Note: the PDK is modified. The flow below ran on ASAP7 with modified .lib files, in which the cells' delays, pin capacitances and power were randomly rescaled. The results are therefore not those of the original ASAP7. The other PDK files (.lef, .gds, wire RC) are unchanged.

[src/rtl/turn_controller_pkg.sv]
// Shared types and constants for the paper-soccer turn sequencer.
// Also used by the display and score logic.
package turn_controller_pkg;

  typedef enum logic [1:0] {
    ST_IDLE = 2'd0,
    ST_ARM  = 2'd1,
    ST_RUN  = 2'd2,
    ST_OVER = 2'd3
  } state_t;

  localparam logic PLAYER_1 = 1'b0;
  localparam logic PLAYER_2 = 1'b1;

  typedef struct packed {
    logic timer_rst;
    logic timer_start;
    logic turn_active;
    logic game_over;
  } fsm_out_t;

  // Moore output decode; evaluated on the state being entered so outputs are registered.
  function automatic fsm_out_t decode_outputs(input state_t s);
    fsm_out_t o;
    o.timer_rst   = (s != ST_RUN);
    o.timer_start = (s == ST_RUN);
    o.turn_active = (s == ST_RUN);
    o.game_over   = (s == ST_OVER);
    return o;
  endfunction

endpackage

[src/rtl/turn_controller_if.sv]
// Event and timer-control bundle between move validation, the turn controller and the timer.
// master = event/timer side, slave = turn controller.
interface turn_controller_if #(
  parameter int TO_W = 2
);
  logic            game_start;
  logic            move_valid;
  logic            move_bounce;
  logic            goal_p1;
  logic            goal_p2;
  logic            stuck;
  logic            time_expire;
  logic            timer_start;
  logic            timer_rst;
  logic            cur_player;
  logic            turn_active;
  logic            game_over;
  logic            winner;
  logic [TO_W-1:0] to_p1;
  logic [TO_W-1:0] to_p2;

  modport master (
    output game_start, move_valid, move_bounce, goal_p1, goal_p2, stuck, time_expire,
    input  timer_start, timer_rst, cur_player, turn_active, game_over, winner, to_p1, to_p2
  );

  modport slave (
    input  game_start, move_valid, move_bounce, goal_p1, goal_p2, stuck, time_expire,
    output timer_start, timer_rst, cur_player, turn_active, game_over, winner, to_p1, to_p2
  );
endinterface

[src/rtl/turn_controller.sv]
// Turn sequencer for a two-player paper-soccer game: owns whose move it is,
// drives the shared move timer and ends the game on goal, stuck or timeouts.
module turn_controller
  import turn_controller_pkg::*;
#(
  parameter int MAX_TIMEOUTS = 3,
  parameter int TO_W         = 2,
  parameter int FIRST_PLAYER = 0
) (
  input  logic           clk,
  input  logic           rst,
  turn_controller_if.slave bus
);

  localparam logic [TO_W-1:0] MAX_CNT    = TO_W'(MAX_TIMEOUTS);
  localparam logic            FIRST_P    = 1'(FIRST_PLAYER);

  state_t          state_reg;
  fsm_out_t        out_reg;
  logic            cur_player_reg;
  logic            winner_reg;
  logic [TO_W-1:0] to_p1_reg;
  logic [TO_W-1:0] to_p2_reg;

  logic [TO_W-1:0] cur_to_next;
  logic            timeout_loses;

  function automatic logic [TO_W-1:0] sat_inc(input logic [TO_W-1:0] c);
    return (c >= MAX_CNT) ? c : c + TO_W'(1);
  endfunction

  // Timeout count the current player would have if this cycle's expiry is charged.
  always_comb begin
    cur_to_next   = sat_inc((cur_player_reg == PLAYER_2) ? to_p2_reg : to_p1_reg);
    timeout_loses = (cur_to_next == MAX_CNT);
  end

  always_ff @(posedge clk) begin
    if (rst) begin
      state_reg      <= ST_IDLE;
      out_reg        <= decode_outputs(ST_IDLE);
      cur_player_reg <= FIRST_P;
      winner_reg     <= 1'b0;
      to_p1_reg      <= '0;
      to_p2_reg      <= '0;
    end else begin
      case (state_reg)
        ST_IDLE: begin
          if (bus.game_start) begin
            state_reg <= ST_ARM;
            out_reg   <= decode_outputs(ST_ARM);
          end
        end

        // Single-cycle timer clear; a lingering time_expire from the last turn is ignored.
        ST_ARM: begin
          state_reg <= ST_RUN;
          out_reg   <= decode_outputs(ST_RUN);
        end

        ST_RUN: begin
          if (bus.goal_p1 || bus.goal_p2) begin
            state_reg  <= ST_OVER;
            out_reg    <= decode_outputs(ST_OVER);
            winner_reg <= bus.goal_p1 ? PLAYER_1 : PLAYER_2;
          end else if (bus.stuck) begin
            state_reg  <= ST_OVER;
            out_reg    <= decode_outputs(ST_OVER);
            winner_reg <= ~cur_player_reg;
          end else if (bus.move_valid) begin
            state_reg <= ST_ARM;
            out_reg   <= decode_outputs(ST_ARM);
            if (!bus.move_bounce) begin
              cur_player_reg <= ~cur_player_reg;
            end
          end else if (bus.time_expire) begin
            if (cur_player_reg == PLAYER_2) begin
              to_p2_reg <= cur_to_next;
            end else begin
              to_p1_reg <= cur_to_next;
            end
            if (timeout_loses) begin
              state_reg  <= ST_OVER;
              out_reg    <= decode_outputs(ST_OVER);
              winner_reg <= ~cur_player_reg;
            end else begin
              state_reg      <= ST_ARM;
              out_reg        <= decode_outputs(ST_ARM);
              cur_player_reg <= ~cur_player_reg;
            end
          end
        end

        // The loser of the previous game kicks off the next one.
        ST_OVER: begin
          if (bus.game_start) begin
            state_reg      <= ST_ARM;
            out_reg        <= decode_outputs(ST_ARM);
            to_p1_reg      <= '0;
            to_p2_reg      <= '0;
            cur_player_reg <= ~winner_reg;
          end
        end

        default: begin
          state_reg <= ST_IDLE;
          out_reg   <= decode_outputs(ST_IDLE);
        end
      endcase
    end
  end

  assign bus.timer_rst   = out_reg.timer_rst;
  assign bus.timer_start = out_reg.timer_start;
  assign bus.turn_active = out_reg.turn_active;
  assign bus.game_over   = out_reg.game_over;
  assign bus.cur_player  = cur_player_reg;
  assign bus.winner      = winner_reg;
  assign bus.to_p1       = to_p1_reg;
  assign bus.to_p2       = to_p2_reg;

endmodule
[src/flat_wrapper.sv]
// flat-port wrapper written by rule: the top's interface ports become plain ports
module turn_controller_flat import turn_controller_pkg::*;
#(
  parameter int MAX_TIMEOUTS = 3,
  parameter int TO_W         = 2,
  parameter int FIRST_PLAYER = 0
)
  (clk, rst, bus_game_start, bus_move_valid, bus_move_bounce, bus_goal_p1, bus_goal_p2, bus_stuck, bus_time_expire, bus_timer_start, bus_timer_rst, bus_cur_player, bus_turn_active, bus_game_over, bus_winner, bus_to_p1, bus_to_p2);
  turn_controller_if #(.TO_W(TO_W)) bus_i ();
  input  logic clk;
  input  logic rst;
  input wire logic [$bits(bus_i.game_start)-1:0] bus_game_start;
  input wire logic [$bits(bus_i.move_valid)-1:0] bus_move_valid;
  input wire logic [$bits(bus_i.move_bounce)-1:0] bus_move_bounce;
  input wire logic [$bits(bus_i.goal_p1)-1:0] bus_goal_p1;
  input wire logic [$bits(bus_i.goal_p2)-1:0] bus_goal_p2;
  input wire logic [$bits(bus_i.stuck)-1:0] bus_stuck;
  input wire logic [$bits(bus_i.time_expire)-1:0] bus_time_expire;
  output wire logic [$bits(bus_i.timer_start)-1:0] bus_timer_start;
  output wire logic [$bits(bus_i.timer_rst)-1:0] bus_timer_rst;
  output wire logic [$bits(bus_i.cur_player)-1:0] bus_cur_player;
  output wire logic [$bits(bus_i.turn_active)-1:0] bus_turn_active;
  output wire logic [$bits(bus_i.game_over)-1:0] bus_game_over;
  output wire logic [$bits(bus_i.winner)-1:0] bus_winner;
  output wire logic [$bits(bus_i.to_p1)-1:0] bus_to_p1;
  output wire logic [$bits(bus_i.to_p2)-1:0] bus_to_p2;
  assign bus_i.game_start = bus_game_start;
  assign bus_i.move_valid = bus_move_valid;
  assign bus_i.move_bounce = bus_move_bounce;
  assign bus_i.goal_p1 = bus_goal_p1;
  assign bus_i.goal_p2 = bus_goal_p2;
  assign bus_i.stuck = bus_stuck;
  assign bus_i.time_expire = bus_time_expire;
  assign bus_timer_start = bus_i.timer_start;
  assign bus_timer_rst = bus_i.timer_rst;
  assign bus_cur_player = bus_i.cur_player;
  assign bus_turn_active = bus_i.turn_active;
  assign bus_game_over = bus_i.game_over;
  assign bus_winner = bus_i.winner;
  assign bus_to_p1 = bus_i.to_p1;
  assign bus_to_p2 = bus_i.to_p2;
  turn_controller #(.MAX_TIMEOUTS(MAX_TIMEOUTS), .TO_W(TO_W), .FIRST_PLAYER(FIRST_PLAYER)) u_core (.clk(clk), .rst(rst), .bus(bus_i));
endmodule
[config.mk]
export PLATFORM = asap7
export DESIGN_NAME = turn_controller_flat
export DESIGN_NICKNAME = d
export VERILOG_FILES = /design/src/rtl/turn_controller_pkg.sv /design/src/rtl/turn_controller_if.sv /design/src/rtl/turn_controller.sv /design/src/flat_wrapper.sv
export SDC_FILE = /design/constraint.sdc
export NUM_CORES = 1
export LEC_CHECK = 0
export ABC_CLOCK_PERIOD_IN_PS = 660
export BUFFER_PORTS_ARGS = -buffer_cell BUFx2_ASAP7_75t_R
export CAP_MARGIN = 20
export CORE_MARGIN = 2
export CORE_UTILIZATION = 40
export CORNER = TC
export DETAILED_ROUTE_END_ITERATION = 10
export PLACE_DENSITY = 0.63
export SLEW_MARGIN = 20
export SYNTH_ARGS = -nofsm -noshare
export SYNTH_HDL_FRONTEND = slang
export SYNTH_SLANG_ARGS = --single-unit
export TC_NLDM_LIB_FILES = /design/modified/asap7sc7p5t_AO_RVT_TT_nldm_211120.lib /design/modified/asap7sc7p5t_INVBUF_RVT_TT_nldm_220122.lib /design/modified/asap7sc7p5t_OA_RVT_TT_nldm_211120.lib /design/modified/asap7sc7p5t_SIMPLE_RVT_TT_nldm_211120.lib /design/modified/asap7sc7p5t_SEQ_RVT_TT_nldm_220123.lib
[constraint.sdc]
# times in ps, capacitances in fF
create_clock -name clk -period 660 [get_ports clk]
set_input_delay 33 -clock clk [delete_from_list [all_inputs] [get_ports clk]]
set_output_delay 33 -clock clk [all_outputs]
set_load 2 [all_outputs]
[asap7_excerpts/config.mk]
# From asap7/config.mk (excerpt)
# A value set with ?= is a default, which the design's own settings replace.
export DONT_USE_CELLS          = *x1p*_ASAP7* *xp*_ASAP7*
export DONT_USE_CELLS          += SDF* ICG*
export MIN_ROUTING_LAYER       ?= M2
export MIN_CLK_ROUTING_LAYER   ?= M4
export MAX_ROUTING_LAYER       ?= M7
[asap7_excerpts/tech.lef]
# From asap7/lef/asap7_tech_1x_201209.lef (excerpt)
LAYER M1
  TYPE ROUTING ;
  DIRECTION VERTICAL ;
  PITCH 0.036 ;
  WIDTH 0.018 ;
END M1
LAYER M2
  TYPE ROUTING ;
  DIRECTION HORIZONTAL ;
  WIDTH 0.018 ;
  PITCH 0.045 0.036 ;
END M2
LAYER M3
  TYPE ROUTING ;
  DIRECTION VERTICAL ;
  PITCH 0.036 ;
  WIDTH 0.018 ;
END M3
LAYER M4
  TYPE ROUTING ;
  DIRECTION HORIZONTAL ;
  PITCH 0.048 ;
  WIDTH 0.024 ;
END M4
LAYER M5
  TYPE ROUTING ;
  DIRECTION VERTICAL ;
  PITCH 0.048 ;
  WIDTH 0.024 ;
END M5
LAYER M6
  TYPE ROUTING ;
  DIRECTION HORIZONTAL ;
  PITCH 0.064 ;
  WIDTH 0.032 ;
END M6
LAYER M7
  TYPE ROUTING ;
  DIRECTION VERTICAL ;
  PITCH 0.064 ;
  WIDTH 0.032 ;
  TYPE ROUTING ;
  DIRECTION VERTICAL ;
END M7
# From asap7/lef/asap7sc7p5t_28_R_1x_220121a.lef (excerpt)
SITE asap7sc7p5t
  CLASS CORE ;
  SIZE 0.054 BY 0.270 ;
END asap7sc7p5t
[asap7_excerpts/setRC.tcl]
# From asap7/setRC.tcl (excerpt)
# kohm/um and fF/um, for estimates until the routed wires are extracted.
set_layer_rc -layer M2 -resistance 4.62311E-02 -capacitance 1.84542E-01
set_layer_rc -layer M3 -resistance 3.63251E-02 -capacitance 1.53955E-01
set_layer_rc -layer M4 -resistance 2.03083E-02 -capacitance 1.89434E-01
set_layer_rc -layer M5 -resistance 1.93005E-02 -capacitance 1.71593E-01
set_layer_rc -layer M6 -resistance 1.18619E-02 -capacitance 1.76146E-01
set_layer_rc -layer M7 -resistance 1.25311E-02 -capacitance 1.47030E-01
set_wire_rc -signal -resistance 3.23151E-02 -capacitance 1.73323E-01
set_wire_rc -clock -resistance 5.13971E-02 -capacitance 1.44549E-01
[asap7_excerpts/modified/cells.lib]
/* modified .lib: these are not the original PDK's values */
/* Excerpt of the modified library that the flow read. Cells: for some kinds of gate, the type with
   the most total area after synthesis (run 1). Some cells of the worst setup path after layout (run
   1) are included. Delay tables are given for some arcs of that path, cut to the rows and columns
   near its slews and loads. Of an arc's conditions, only those that set its delay on the path are
   kept. Further tables are examples, with their first few index points only. Units and nominal
   conditions, the same in each file, are given once. Everything else is left out. */
/* /design/modified/asap7sc7p5t_AO_RVT_TT_nldm_211120.lib (modified) */
library (asap7sc7p5t_AO_RVT_TT_nldm_211120) {
  delay_model : table_lookup;
  capacitive_load_unit (1,ff);
  leakage_power_unit : "1pW";
  time_unit : "1ps";
  voltage_unit : "1V";
  nom_voltage : 0.7;
  lu_table_template (delay_template_7x7_x1) {
    variable_1 : input_net_transition;
    variable_2 : total_output_net_capacitance;
  }
  cell (AO221x2_ASAP7_75t_R) {
    area : 0.16038;
    pin (Y) {
      direction : output;
      function : "(A1 * A2) + (B1 * B2) + (C)";
      max_capacitance : 92.16;
      timing () {
        related_pin : "A1";
        timing_sense : positive_unate;
        timing_type : combinational;
        when : "(A2 * !B1 * !B2 * !C)";
        cell_rise (delay_template_7x7_x1) {
          index_1 ("10, 20, 40");
          index_2 ("2.88, 5.76, 11.52");
          values ( \
            "54.0114, 64.1482, 82.0759", \
            "58.5102, 68.651, 86.5948", \
            "68.2052, 78.3589, 96.2556" \
          );
        }
      }
    }
    pin (A1) {
      direction : input;
      capacitance : 0.570333;
      rise_capacitance : 0.56192;
      fall_capacitance : 0.570333;
    }
    pin (A2) {
      direction : input;
      capacitance : 0.528932;
      rise_capacitance : 0.526525;
      fall_capacitance : 0.528932;
    }
    pin (B1) {
      direction : input;
      capacitance : 0.626246;
      rise_capacitance : 0.626018;
      fall_capacitance : 0.626246;
    }
    pin (B2) {
      direction : input;
      capacitance : 0.586506;
      rise_capacitance : 0.586506;
      fall_capacitance : 0.579838;
    }
    pin (C) {
      direction : input;
      capacitance : 0.582352;
      rise_capacitance : 0.574395;
      fall_capacitance : 0.582352;
    }
  }
  cell (AOI211x1_ASAP7_75t_R) {
    area : 0.17496;
    leakage_power () {
      value : 78.1859;
    }
    pin (Y) {
      direction : output;
      function : "(!A1 * !B * !C) + (!A2 * !B * !C)";
      max_capacitance : 46.08;
    }
    pin (A1) {
      direction : input;
      capacitance : 0.993836;
      rise_capacitance : 0.984167;
      fall_capacitance : 0.993836;
    }
    pin (A2) {
      direction : input;
      capacitance : 1.09512;
      rise_capacitance : 1.07602;
      fall_capacitance : 1.09512;
    }
    pin (B) {
      direction : input;
      capacitance : 1.06561;
      rise_capacitance : 1.04903;
      fall_capacitance : 1.06561;
    }
    pin (C) {
      direction : input;
      capacitance : 1.16667;
      rise_capacitance : 1.16667;
      fall_capacitance : 1.16585;
    }
  }
}
/* /design/modified/asap7sc7p5t_INVBUF_RVT_TT_nldm_220122.lib (modified) */
library (asap7sc7p5t_INVBUF_RVT_TT_nldm_211120) {
  lu_table_template (delay_template_7x7_x1) {
    variable_1 : input_net_transition;
    variable_2 : total_output_net_capacitance;
  }
  cell (BUFx2_ASAP7_75t_R) {
    area : 0.0729;
    leakage_power () {
      value : 84.5841;
    }
    pin (Y) {
      direction : output;
      function : "A";
      max_capacitance : 92.16;
      timing () {
        related_pin : "A";
        timing_sense : positive_unate;
        timing_type : combinational;
        cell_rise (delay_template_7x7_x1) {
          index_1 ("5, 10");
          index_2 ("1.44, 2.88, 5.76");
          values ( \
            "23.9947, 28.6926, 37.1581", \
            "26.5135, 31.1126, 39.7333" \
          );
        }
      }
    }
    pin (A) {
      direction : input;
      capacitance : 0.534279;
      rise_capacitance : 0.534279;
      fall_capacitance : 0.53423;
    }
  }
  cell (INVx1_ASAP7_75t_R) {
    area : 0.04374;
    leakage_power () {
      value : 29.6721;
    }
    pin (Y) {
      direction : output;
      function : "!A";
      max_capacitance : 46.08;
    }
    pin (A) {
      direction : input;
      capacitance : 0.657124;
      rise_capacitance : 0.657124;
      fall_capacitance : 0.656826;
    }
  }
  cell (INVx2_ASAP7_75t_R) {
    area : 0.05832;
    pin (Y) {
      direction : output;
      function : "!A";
      max_capacitance : 92.16;
      timing () {
        related_pin : "A";
        timing_sense : negative_unate;
        timing_type : combinational;
        cell_fall (delay_template_7x7_x1) {
          index_1 ("80, 160");
          index_2 ("2.88, 5.76, 11.52");
          values ( \
            "24.2805, 34.5989, 49.5762", \
            "31.9455, 46.0126, 66.5544" \
          );
        }
      }
    }
    pin (A) {
      direction : input;
      capacitance : 1.26438;
      rise_capacitance : 1.26438;
      fall_capacitance : 1.26311;
    }
  }
}
/* /design/modified/asap7sc7p5t_OA_RVT_TT_nldm_211120.lib (modified) */
library (asap7sc7p5t_OA_RVT_TT_nldm_211120) {
  lu_table_template (delay_template_7x7_x1) {
    variable_1 : input_net_transition;
    variable_2 : total_output_net_capacitance;
  }
  power_lut_template (power_template_7x7_x1) {
    variable_1 : input_transition_time;
    variable_2 : total_output_net_capacitance;
  }
  cell (OA211x2_ASAP7_75t_R) {
    area : 0.11664;
    leakage_power () {
      value : 139.432;
    }
    pin (Y) {
      direction : output;
      function : "(A1 * B * C) + (A2 * B * C)";
      max_capacitance : 92.16;
      timing () {
        related_pin : "B";
        timing_sense : positive_unate;
        timing_type : combinational;
        when : "(A1 * A2 * C)";
        cell_fall (delay_template_7x7_x1) {
          index_1 ("10, 20");
          index_2 ("1.44, 2.88, 5.76");
          values ( \
            "30.205, 33.52, 38.76", \
            "32.9114, 36.2104, 41.4858" \
          );
        }
      }
      internal_power () {
        related_pin : "C";
        when : "(!A1 * A2 * B)";
        rise_power (power_template_7x7_x1) {
          index_1 ("5, 10");
          index_2 ("1.44, 2.88");
          values ( \
            "0.102173, 0.105529", \
            "0.101102, 0.104534" \
          );
        }
      }
    }
    pin (A1) {
      direction : input;
      capacitance : 0.629639;
      rise_capacitance : 0.623229;
      fall_capacitance : 0.629639;
    }
    pin (A2) {
      direction : input;
      capacitance : 0.666811;
      rise_capacitance : 0.66648;
      fall_capacitance : 0.666811;
    }
    pin (B) {
      direction : input;
      capacitance : 0.508017;
      rise_capacitance : 0.508017;
      fall_capacitance : 0.499938;
    }
    pin (C) {
      direction : input;
      capacitance : 0.521746;
      rise_capacitance : 0.521746;
      fall_capacitance : 0.510654;
    }
  }
}
/* /design/modified/asap7sc7p5t_SIMPLE_RVT_TT_nldm_211120.lib (modified) */
library (asap7sc7p5t_SIMPLE_RVT_TT_nldm_211120) {
  lu_table_template (delay_template_7x7_x1) {
    variable_1 : input_net_transition;
    variable_2 : total_output_net_capacitance;
  }
  power_lut_template (power_template_7x7_x1) {
    variable_1 : input_transition_time;
    variable_2 : total_output_net_capacitance;
  }
  cell (AND5x1_ASAP7_75t_R) {
    area : 0.11664;
    leakage_power () {
      value : 45.2425;
    }
    pin (Y) {
      direction : output;
      function : "(A * B * C * D * E)";
      max_capacitance : 368.64;
      timing () {
        related_pin : "A";
        timing_sense : positive_unate;
        timing_type : combinational;
        cell_rise (delay_template_7x7_x1) {
          index_1 ("5, 10");
          index_2 ("5.76, 11.52");
          values ( \
            "63.8742, 91.1716", \
            "65.1617, 92.4428" \
          );
        }
      }
    }
    pin (A) {
      direction : input;
      capacitance : 0.628854;
      rise_capacitance : 0.626522;
      fall_capacitance : 0.628854;
    }
    pin (B) {
      direction : input;
      capacitance : 0.570548;
      rise_capacitance : 0.570548;
      fall_capacitance : 0.557516;
    }
    pin (C) {
      direction : input;
      capacitance : 0.569415;
      rise_capacitance : 0.569415;
      fall_capacitance : 0.554961;
    }
    pin (D) {
      direction : input;
      capacitance : 0.571171;
      rise_capacitance : 0.571171;
      fall_capacitance : 0.555426;
    }
    pin (E) {
      direction : input;
      capacitance : 0.616129;
      rise_capacitance : 0.616129;
      fall_capacitance : 0.59916;
    }
  }
  cell (NAND2x1_ASAP7_75t_R) {
    area : 0.08748;
    leakage_power () {
      value : 81.1996;
    }
    pin (Y) {
      direction : output;
      function : "(!A) + (!B)";
      max_capacitance : 46.08;
      timing () {
        related_pin : "A";
        timing_sense : negative_unate;
        timing_type : combinational;
        cell_rise (delay_template_7x7_x1) {
          index_1 ("40, 80");
          index_2 ("0.72, 1.44, 2.88");
          values ( \
            "24.5312, 29.1183, 36.967", \
            "33.5699, 40.0746, 50.5449" \
          );
        }
      }
      internal_power () {
        related_pin : "B";
        rise_power (power_template_7x7_x1) {
          index_1 ("5, 10, 20");
          index_2 ("0.72, 1.44, 2.88");
          values ( \
            "0.11052, 0.114917, 0.118477", \
            "0.106172, 0.109617, 0.113601", \
            "0.101871, 0.104492, 0.108462" \
          );
        }
      }
    }
    pin (A) {
      direction : input;
      capacitance : 1.36645;
      rise_capacitance : 1.36645;
      fall_capacitance : 1.31648;
    }
    pin (B) {
      direction : input;
      capacitance : 1.36666;
      rise_capacitance : 1.3646;
      fall_capacitance : 1.36666;
    }
  }
  cell (NOR2x1_ASAP7_75t_R) {
    area : 0.08748;
    leakage_power () {
      value : 38.5695;
    }
    pin (Y) {
      direction : output;
      function : "(!A * !B)";
      max_capacitance : 46.08;
      timing () {
        related_pin : "A";
        timing_sense : negative_unate;
        timing_type : combinational;
        cell_rise (delay_template_7x7_x1) {
          index_1 ("5, 10");
          index_2 ("0.72, 1.44, 2.88");
          values ( \
            "8.16661, 10.6354, 15.4988", \
            "9.48967, 11.9779, 16.8667" \
          );
        }
      }
    }
    pin (A) {
      direction : input;
      capacitance : 1.08147;
      rise_capacitance : 1.04084;
      fall_capacitance : 1.08147;
    }
    pin (B) {
      direction : input;
      capacitance : 1.09855;
      rise_capacitance : 1.09855;
      fall_capacitance : 1.09589;
    }
  }
  cell (OR2x2_ASAP7_75t_R) {
    area : 0.08748;
    leakage_power () {
      value : 138.171;
    }
    pin (Y) {
      direction : output;
      function : "(A) + (B)";
      max_capacitance : 92.16;
      timing () {
        related_pin : "A";
        timing_sense : positive_unate;
        timing_type : combinational;
        cell_rise (delay_template_7x7_x1) {
          index_1 ("5, 10");
          index_2 ("1.44, 2.88");
          values ( \
            "25.7923, 30.4954", \
            "28.2516, 32.9769" \
          );
        }
      }
    }
    pin (A) {
      direction : input;
      capacitance : 0.562456;
      rise_capacitance : 0.549958;
      fall_capacitance : 0.562456;
    }
    pin (B) {
      direction : input;
      capacitance : 0.578048;
      rise_capacitance : 0.578048;
      fall_capacitance : 0.57671;
    }
  }
}
/* /design/modified/asap7sc7p5t_SEQ_RVT_TT_nldm_220123.lib (modified) */
library (asap7sc7p5t_SEQ_RVT_TT_nldm_220123) {
  lu_table_template (delay_template_7x7) {
    variable_1 : input_net_transition;
    variable_2 : total_output_net_capacitance;
  }
  power_lut_template (passive_power_template_7x1) {
    variable_1 : input_transition_time;
  }
  cell (DFFHQNx1_ASAP7_75t_R) {
    area : 0.2916;
    leakage_power () {
      value : 179.195;
    }
    pin (QN) {
      direction : output;
      function : "IQN";
      max_capacitance : 46.08;
      timing () {
        related_pin : "CLK";
        timing_sense : non_unate;
        timing_type : rising_edge;
        cell_rise (delay_template_7x7) {
          index_1 ("20, 40");
          index_2 ("2.88, 5.76, 11.52");
          values ( \
            "70.5084, 85.0129, 110.775", \
            "76.4039, 90.9037, 116.68" \
          );
        }
      }
    }
    pin (CLK) {
      direction : input;
      capacitance : 0.621904;
      rise_capacitance : 0.621552;
      fall_capacitance : 0.621904;
      internal_power () {
        when : "(!D * !QN)";
        fall_power (passive_power_template_7x1) {
          index_1 ("5, 10");
          values ( \
            "0.424639, 0.4221" \
          );
        }
      }
    }
    pin (D) {
      direction : input;
      capacitance : 0.732057;
      rise_capacitance : 0.732057;
      fall_capacitance : 0.727975;
    }
    ff (IQN,IQNN) {
      clocked_on : "CLK";
      next_state : "!D";
    }
  }
}
# results with the modified .lib
# Cells and area after synthesis (run 1), for the excerpt's cell types
# synth_cell_usage
lib_cell	count	total_area_um2
DFFHQNx1	11	3.208
OA211x2	11	1.283
NAND2x1	11	0.962
INVx1	13	0.569
AOI211x1	2	0.350
OR2x2	4	0.350
AO221x2	2	0.321
NOR2x1	3	0.262
BUFx2	2	0.146
AND5x1	1	0.117
INVx2	2	0.117
types not in the excerpt (13)	21	2.377
all cells	83	10.060

# Slew, load and delay along the final worst setup path (run 1)
# Loads are pin plus wire capacitance. Wire resistance can move a delay away from a plain table lookup.
# layout_path_start
path_type	register -> register
launch_clk_at_ps	61.3
# layout_path_arcs
lib_cell	arc	edges	wire_delay_in_ps	in_slew_ps	load_cap_fF	cell_delay_ps
DFFHQNx1	CLK->QN	rise->rise	0.0	36.6	8.60	102.1
INVx2	A->Y	rise->fall	0.3	96.0	8.77	44.9
NAND2x1	A->Y	fall->rise	0.8	56.8	1.44	33.7
AO221x2	A1->Y	rise->rise	0.1	34.4	4.54	71.1
NAND2x1	B->Y	rise->fall	0.4	44.1	0.62	14.5
OA211x2	B->Y	fall->fall	0.0	16.6	0.94	30.8
# layout_path_end
t_arrival_ps	360.1
required_ps	721.4
path_slack_ps	361.3

# results with the modified .lib
==> results of run 1 <==
==> critical path, cell delays in order, from the launching register on <==
cell and delay (ps):
DFFHQNx1 102, INVx2 45, NAND2x1 34, AO221x2 71, NAND2x1 15, OA211x2 31
==> worst max path at each step <==
stage	from	to	slack [ps]	depth (start not counted)
5_1_grt	u_core.state_reg[0]	u_core.bus.to_p2[1]	351	5
3_3_place_gp	bus_move_valid	u_core.bus.to_p2[0]	366	6
6_report	u_core.state_reg[0]	u_core.bus.to_p2[1]	361	5
4_1_cts	u_core.state_reg[0]	u_core.bus.to_p2[1]	365	5
2_1_floorplan	u_core.bus.cur_player	u_core.bus.to_p1[1]	397	6
3_5_place_dp	bus_move_valid	u_core.bus.to_p2[1]	368	6
==> synth_stat cells, types with 2 or more instances <==
library cell / instances / area, µm²
INVx2: 2 / 0.117
OA21x2: 3 / 0.306
NAND2x1: 11 / 0.962
AO21x1: 3 / 0.262
OR3x1: 4 / 0.350
OR2x2: 4 / 0.350
DFFHQNx1: 11 / 3.21
OA31x2: 2 / 0.437
INVx1: 13 / 0.569
OA211x2: 11 / 1.28
BUFx2: 2 / 0.146
AOI211x1: 2 / 0.350
AO221x2: 2 / 0.321
NOR2x1: 3 / 0.262
==> stage by stage <==
step	cell area (µm²)	total power, mW	util (%)
6_report	12.2	0.0469	54.3
5_1_grt	12.2	0.0486	54.3
4_1_cts	12.2	0.0471	54.3
3_5_place_dp	11.9	0.0346	52.6
3_3_place_gp	11.9	0.0346	52.6
2_1_floorplan	10.1	0.0320	-
==> where the power goes <==
group | switching [mW] | total [mW] | internal (mW)
clock network | 0.00822 | 0.0129 | 0.00468
logic | 0.00983 | 0.0144 | 0.00461
registers | 0.00291 | 0.0196 | 0.0167
total | 0.0210 | 0.0469 | 0.0259
==> area by class of cell <==
class                   instances  share of cell area [%]
inverters                      15                    5.60
multi-input cells              52                    46.3
repair buffers                 19                    11.3
clock buffers                   4                    2.50
flip-flops and latches         11                    26.2
well taps                      34                    8.10
==> cells by family after synthesis <==
group / Yosys count
DFF: 11
AOI/OAI and AO/OA: 26
and+or+nand+nor: 26
buffers and inverters: 20
==> timing repair <==
| item | 4_1_cts | 5_1_grt |
|---|---|---|
| setup buffers | 0 | 0 |
| hold buffers | 1 | 0 |
| endpoints found under the hold margin | 1 | 0 |
| endpoints found under the setup margin | 0 | 0 |
==> per-layer routing <==
metal / global-route usage (%) / vias to the layer above
M7: 0 / -
M6: 0 / 0
M5: 1.56 / 0
M4: 1.80 / 15
M3: 5.46 / 40
M2: 7.08 / 424
M1: - / 322
==> impl_results.md, run 1 <==
* Xor/xnor share of the synthesized area at 0%
* Fin cells at roughly 140
* Crit Path Max Fanout at 10
* Status: complete, no violations
* Power Density at 3830 nW/µm²
* Required time worst endpoint at 721 ps
* Largest net degree at the start of global routing at 11
* Sequential share of the synthesized area at 31.9%
* Nets at 111
* Peak supply drop at 1.07 mV
* Final Hold Fails at 0
* TritonCTS Buffers at 3
* LEAKAGE at approximately 8 nW
* Setup TNS at 0 ps
* Die Height at 9.02 µm
* Startpoint of the worst-slack reg-to-reg timing path: u_core.state_reg[0]
* Fillers at 135
* Rows at 17
* Avg Inst Size Synth at 0.121 µm²
* Core area at 22.6 µm²
* Vias in the first global route at 704
* Fmax at 3.35 GHz
* Worst EP arrival at 360 ps
* Post-route worst setup slack at 361 ps
* IO Port Bufs at 18
* CP Launch Type: flop
* Clock Sinks at 11
* Top_reg_cell synth: DFFHQNx1
* Total Wirelength at 213 µm
* Routed Antenna Nets at 0
* Hpwl dp at about 160 µm
* Period utilization at 45.3%
* Initial core utilization at 44.6%
* GRT Total Usage at 3.21%
* PostCTS Resize Cnt at 0
* Commonest cells after routing, fill and taps aside: BUFx2, INVx1, NAND2x1, OA211x2, DFFHQNx1
* First-pass detailed-route iteration total at 2
* Top Layer Used: M5
* DP Cell Count at 130
* Root buffer cell: BUFx2
* RSZ-0062 raised after global routing: false
* Share of post-route cells with drive strength above 1 at 47.5%
* Hold_ws at 15.3 ps
* Worst slack, placed at approximately 370 ps
* Slew @ Worst Pin at 96.1 ps
* Most common cell after layout, fill and taps aside: BUFx2
* Num ports at 19
* Worst hold start: rst
* Hold Path Stages at 3
* TritonCTS clock tree: done
* Area share of fa/ha/maj cells after synthesis at 0%
* DR DRC count at 0
* Reg2Reg Depth at 5
* Netlist Area Pre-Place at 10.1 µm²
* Hold crit path type: in -> reg
* Worst Skew at ~4.3 ps
* Yosys reg bits at 11
* M2 WL at roughly 90 µm
* ANT cells at 0
* Largest family of logic cells by synthesized area: compound AO/OA/AOI/OAI gates
* Worst-path clk slew at around 37 ps
* Number of max-cap violations at 0
* Routed WL per cell at 1.58 µm
* Compound-Gate Fraction of Synth Area at roughly a third
* M3 wire len at between 80 and 90 µm
* Cells after Synth at 83
* Max-slew headroom at 70.0%
* WL M4 at 21 µm
* DRT iter0 DRCs at 30
* Area of the multi-input gates at 5.67 µm²
* Simple-gate portion of the synthesized area at 23.2%
* Max Slew Vio Count at 0
* Worst-Skew Late Latency at 62 ps
* Synth Net Count at 92
* Via count at between 800 and 900
* Clock Path Buffers at 2
* Post-synthesis cell type count at 24
* First-pass GRT wire length at between 300 and 400 µm
* R2R Setup Slk at 361 ps
* Area of the die at 81.3 µm²
* RD Place Congestion at 0.492
* Ys async rst share at 0%
* RR Endpoint: u_core.bus.to_p2[1]
* Register area at 3.21 µm²
* Synth warn at 1
* Final setup vio count at 0
* Die Width at ~9.0 µm
* Critical path class: reg -> reg
* Global route overflow at 0
* CP Capture Type: flop
* Area grow syn2layout at 21.7%
* Post-layout minimum cycle time at 299 ps
* H-tree depth at 1
* DR vias/cell at 5.93
* Hold Path End: u_core.bus.timer_start
Power figures use the tool's default switching activity.
==> run 2: changes to the inputs <==
Settings changed: ABC_CLOCK_PERIOD_IN_PS 660 to 300.
Clock period 660 ps to 300 ps, I/O delays scaled along.
# results with the modified .lib
==> impl_results.md, run 2 (synthesized netlist as in run 1, its figures left out) <==
* Rows at 17 (unchanged)
* Clock Sinks at 11 (unchanged)
* RSZ-0062 raised after global routing: false (unchanged)
* DR vias/cell at 5.75 (was 5.93)
* Global route overflow at 0 (unchanged)
* Worst EP arrival at 322 ps (was 360 ps)
* Routed WL per cell at 1.45 µm (was 1.58 µm)
* Area grow syn2layout at 26.5% (was 21.7%)
* Fillers at 136 (was 135)
* CP max-delay cell: DFFHQNx1 (unchanged)
* Clock share of power at 27.2% (was 27.5%)
* Int Power at 0.0585 mW (was 0.0259 mW)
* Critical path class: reg -> reg (unchanged)
* Design area at 12.7 µm² (was 12.2 µm²)
* Worst-Skew Late Latency at 62 ps (about the same)
* Via count at 811 (was 801)
* Root buffer cell: BUFx2 (unchanged)
* Worst-path clk slew at 37 ps (about the same)
* Fmax at 3.72 GHz (was 3.35 GHz)
* Slowest stage delay, CP at 87 ps (was 102 ps)
* GRT Total Usage at 3.31% (was 3.21%)
* ANT cells at 0 (unchanged)
* DRT iter0 DRCs at 18 (was 30)
* Hold Path Stages at 3 (unchanged)
* Largest net degree at the start of global routing at 10 (was 11)
* TritonCTS clock tree: done (unchanged)
* Die Width at 9.02 µm (unchanged)
* IO Port Bufs at 18 (unchanged)
* Vias in the first global route at 802 (was 704)
* Total Wirelength at 205 µm (was 213 µm)
* H-tree depth at 1 (unchanged)
* Hold Path End: u_core.bus.game_over (was u_core.bus.timer_start)
* Worst hold start: rst (unchanged)
* Post-CTS setup buffer count at 0 (unchanged)
* M3 wire len at 87 µm (was 89 µm)
* RR Endpoint: u_core.bus.to_p2[1] (unchanged)
* R2R Setup Slk at 31 ps (was 361 ps)
* DR DRC count at 0 (unchanged)
* Initial core utilization at 44.6% (unchanged)
* Post-route worst setup slack at 31.4 ps (was 361 ps)
* Worst Skew at 4.43 ps (was 4.26 ps)
* WL M4 at 25 µm (was 21 µm)
* Startpoint of the worst-slack reg-to-reg timing path: u_core.state_reg[0] (unchanged)
* RD Place Congestion at 0.493 (was 0.492)
* Switching fraction of total power at 44.4% (was 44.7%)
* Max-slew headroom at 72.9% (was 70.0%)
* Area of the die at 81.3 µm² (unchanged)
* Area of the multi-input gates at 5.67 µm² (unchanged)
* Reg2Reg Depth at 5 (unchanged)
* Fin cells at 141 (was 135)
* Hold crit path type: in -> reg (unchanged)
* Slew @ Worst Pin at 86.8 ps (was 96.1 ps)
* Critical Path, Cell by Cell: BUFx3 -> NAND2x1 -> AO221x2 -> NAND2x1 -> OA211x2 (was INVx2 -> NAND2x1 -> AO221x2 -> NAND2x1 -> OA211x2)
* M2 WL at 81 µm (was 90 µm)
* Post-layout minimum cycle time at 269 ps (was 299 ps)
* Most common cell after layout, fill and taps aside: BUFx2 (unchanged)
* Final Hold Fails at 0 (unchanged)
* Final setup vio count at 0 (unchanged)
* Core area at 22.6 µm² (unchanged)
* Setup TNS at 0 ps (unchanged)
* Worst slack, placed at 24.2 ps (was 368 ps)
* Buf+Inv Stages, Crit Path at 1 (unchanged)
* Number of max-cap violations at 0 (unchanged)
* First-pass detailed-route iteration total at 2 (unchanged)
* Combinational power share at 32.7% (was 30.8%)
* Placement Cell Area at 12.1 µm² (was 11.9 µm²)
* Final Util at 56.4% (was 54.3%)
* Die Height at 9.02 µm (unchanged)
* CP Launch Type: flop (unchanged)
* Flop pwr share at 40.1% (was 41.7%)
* Max Slew Vio Count at 0 (unchanged)
* Crit-path leading delay family: compound AO/OA/AOI/OAI gates (was flip-flops)
* Required time worst endpoint at 353 ps (was 721 ps)
* CP Capture Type: flop (unchanged)
* TritonCTS Buffers at 3 (unchanged)
* LEAKAGE at 8.43 nW (was 8.02 nW)
* Period utilization at 89.5% (was 45.3%)
* Status: complete, no violations (unchanged)
* Routed Antenna Nets at 0 (unchanged)
* Crit Path Max Fanout at 7 (was 10)
* Register area at 3.21 µm² (unchanged)
* Hpwl dp at 170 µm (was 164 µm)
* Power Density at 8270 nW/µm² (was 3830 nW/µm²)
* Peak supply drop at 2.35 mV (was 1.07 mV)
* Num ports at 19 (unchanged)
* Psw at 0.0467 mW (was 0.0210 mW)
* Commonest cells after routing, fill and taps aside: BUFx2, INVx1, NAND2x1, OA211x2, DFFHQNx1 (unchanged)
* CP most frequent cell: NAND2x1 (unchanged)
* First-pass GRT wire length at 336 µm (was 325 µm)
* Nets at 117 (was 111)
* DP Cell Count at 133 (was 130)
* Share of post-route cells with drive strength above 1 at 50.5% (was 47.5%)
* Clock Path Buffers at 2 (unchanged)
[run 2: cell count changes in the layout (fill, tap and decap cells not counted)]
cell / change
BUFx2: +3
BUFx3: +3
[run 2: power groups by stage]
stage | Combinational, mW | Sequential [mW] | Clock [mW]
2_1_floorplan | 0.0299 | 0.0405 | 0
3_3_place_gp | 0.0339 | 0.0437 | 0
3_5_place_dp | 0.0338 | 0.0437 | 0
4_1_cts | 0.0342 | 0.0422 | 0.0288
5_1_grt | 0.0364 | 0.0426 | 0.0307
6_report | 0.0344 | 0.0422 | 0.0286
[run 2: how the worst max path moves through the flow]
stage / start / end / slack, ps / cells after the start
after global routing: u_core.state_reg[0] / u_core.bus.to_p2[1] / 24 / 5
final: u_core.state_reg[0] / u_core.bus.to_p2[1] / 31 / 5
after CTS: u_core.state_reg[0] / u_core.bus.to_p2[0] / 31 / 5
after floorplan: u_core.bus.cur_player / u_core.bus.to_p1[1] / 37 / 6
after detailed placement: bus_move_valid / u_core.bus.to_p2[0] / 24 / 6
after global placement: bus_move_valid / u_core.bus.to_p2[0] / 23 / 6
[run 2: cell type report]
class	instances	share of cell area (%)
Inverter	15	5.38
Tap cell	34	7.79
Clock buffer	4	2.41
Sequential cell	11	25.2
Timing Repair Buffer	25	14.7
Multi-Input combinational cell	52	44.6
[run 2: worst min-delay path, cell delays in order]
cell and delay [ps]:
BUFx2 18, BUFx2 32, AOI211x1 20
[run 2: through the flow]
stage / total power, mW / hold slack, ps
4_1_cts: 0.105 / 0.436
6_report: 0.105 / 4.42
5_1_grt: 0.110 / 2.78
2_1_floorplan: 0.0705 / 10.8
3_3_place_gp: 0.0776 / 47.7
3_5_place_dp: 0.0775 / 48.2
[run 2: routing by layer]
metal	up-vias	share of wire, %	GRT usage [%]
M7	-	0	0
M6	0	0	0
M5	0	4.9	1.71
M4	15	12	2.15
M3	39	42	5.61
M2	423	40	6.94
M1	334	-	-
[run 2: what timing repair did]
action / 4_1_cts / 5_1_grt
hold buffers: 2 / 2
endpoints found under the hold margin: 4 / 1
gates resized for setup: 0 / 0
==> run 3: changes to the inputs <==
Settings changed: REMOVE_ABC_BUFFERS from default to 1.
# results with the modified .lib
==> impl_results.md, run 3 (synthesized netlist as in run 1, its figures left out) <==
* Routed WL per cell at 1.47 µm (was 1.45 µm)
* RSZ-0062 raised after global routing: false (unchanged)
* Die Height at 9.02 µm (unchanged)
* Critical path class: reg -> reg (unchanged)
* Worst-path clk slew at 37 ps (about the same)
* Power Density at 8230 nW/µm² (was 8270 nW/µm²)
* Period utilization at 94.0% (was 89.5%)
* Rows at 17 (unchanged)
* Slew @ Worst Pin at 95.5 ps (was 86.8 ps)
* Area of the die at 81.3 µm² (unchanged)
* Commonest cells after routing, fill and taps aside: BUFx2, INVx1, NAND2x1, OA211x2, DFFHQNx1 (unchanged)
* First-pass detailed-route iteration total at 3 (was 2)
* Setup TNS at 0 ps (unchanged)
* Max Slew Vio Count at 0 (unchanged)
* DRT iter0 DRCs at 21 (was 18)
* GRT Total Usage at 3.34% (was 3.31%)
* M2 WL at 70 µm (was 81 µm)
* Share of post-route cells with drive strength above 1 at 49.5% (was 50.5%)
* Largest net degree at the start of global routing at 11 (was 10)
* Required time worst endpoint at 348 ps (was 353 ps)
* Final setup vio count at 0 (unchanged)
* Post-CTS setup buffer count at 0 (unchanged)
* Num ports at 19 (unchanged)
* Final Hold Fails at 0 (unchanged)
* Worst-Skew Late Latency at 61 ps (was 62 ps)
* Post-route worst setup slack at 18.0 ps (was 31.4 ps)
* ANT cells at 0 (unchanged)
* Placement Cell Area at 12.0 µm² (was 12.1 µm²)
* Post-layout minimum cycle time at 282 ps (was 269 ps)
* Crit Path Max Fanout at 10 (was 7)
* TritonCTS clock tree: done (unchanged)
* DP Cell Count at 131 (was 133)
* LEAKAGE at 8.23 nW (was 8.43 nW)
* Worst slack, placed at 23.8 ps (was 24.2 ps)
* H-tree depth at 1 (unchanged)
* Hpwl dp at 163 µm (was 170 µm)
* Vias in the first global route at 768 (was 802)
* WL M4 at 28 µm (was 25 µm)
* Most common cell after layout, fill and taps aside: BUFx2 (unchanged)
* Clock Sinks at 11 (unchanged)
* Nets at 115 (was 117)
* RD Place Congestion at 0.505 (was 0.493)
* Hold crit path type: in -> reg (unchanged)
* First-pass GRT wire length at 339 µm (was 336 µm)
* Post-cts hold buffer count at 2 (unchanged)
* Status: complete, no violations (unchanged)
* M3 wire len at 90 µm (was 87 µm)
* Peak supply drop at 3.96 mV (was 2.35 mV)
* Global route overflow at 0 (unchanged)
* Fmax at 3.55 GHz (was 3.72 GHz)
* Clock Path Buffers at 2 (unchanged)
* Area grow syn2layout at 24.8% (was 26.5%)
* Total Wirelength at 204 µm (was 205 µm)
* DR vias/cell at 5.68 (was 5.75)
* IO Port Bufs at 18 (unchanged)
* Routed Antenna Nets at 0 (unchanged)
* CP Launch Type: flop (unchanged)
* Core area at 22.6 µm² (unchanged)
* Die Width at 9.02 µm (unchanged)
* Initial core utilization at 44.6% (unchanged)
* PostCTS Resize Cnt at 0 (unchanged)
* Design area at 12.6 µm² (was 12.7 µm²)
* Fin cells at 139 (was 141)
* CP Capture Type: flop (unchanged)
* Worst Skew at 5.23 ps (was 4.43 ps)
* Max-slew headroom at 70.2% (was 72.9%)
* TritonCTS Buffers at 3 (unchanged)
* Worst EP arrival at 330 ps (was 322 ps)
* DR DRC count at 0 (unchanged)
* Number of max-cap violations at 0 (unchanged)
* Via count at 789 (was 811)
* Root buffer cell: BUFx2 (unchanged)
[run 3: worst paths after layout]
kind / cells past startpoint / slack, ps / start / endpoint
min: 3 / 6 / rst / u_core.bus.game_over
min reg2reg: 2 / 71 / u_core.bus.timer_start / u_core.bus.timer_start
max reg2reg: 5 / 18 / u_core.state_reg[0] / u_core.bus.to_p1[1]
max: 5 / 18 / u_core.state_reg[0] / u_core.bus.to_p1[1]
[run 3: metrics by stage]
stage | total power, mW | utilization, % | hold slack (ps)
2_1_floorplan | 0.0675 | - | 10.8
3_3_place_gp | 0.0766 | 53.0 | 48.0
3_5_place_dp | 0.0767 | 53.0 | 49.1
4_1_cts | 0.104 | 55.0 | 0.268
5_1_grt | 0.108 | 55.7 | 2.08
6_report | 0.103 | 55.7 | 5.96
[run 3: layout make-up]
type / count / area [µm²]
fill: 132 / 10.0
timing repair buffer: 23 / 1.69
tap: 34 / 0.991
inverter: 15 / 0.685
sequential: 11 / 3.21
multi-input combinational: 52 / 5.67
clock buffer: 4 / 0.306
[run 3: per-layer routing]
metal  vias to the layer above  global-route usage (%)  share of wire, %
M2                         401                    6.27                34
M1                         330                       -                 -
M6                           0                       0                 0
M4                          13                    2.77                14
M7                           -                       0                 0
M5                           0                    1.45               6.9
M3                          45                    6.04                44
[run 3: power breakdown]
group / switching, mW / total (mW) / internal (mW) / leakage, nW
Sequential: 0.00643 / 0.0431 / 0.0367 / 1.91
Combinational: 0.0216 / 0.0326 / 0.0109 / 6.13
Clock: 0.0174 / 0.0277 / 0.0103 / 0.190
Total: 0.0455 / 0.103 / 0.0579 / 8.23
[run 3: worst max-delay path, stage by stage, from the launching register on]
cell and delay, ps:
DFFHQNx1 99, INVx2 37, NAND2x1 19, AO221x2 69, NAND2x1 20, OA211x2 25
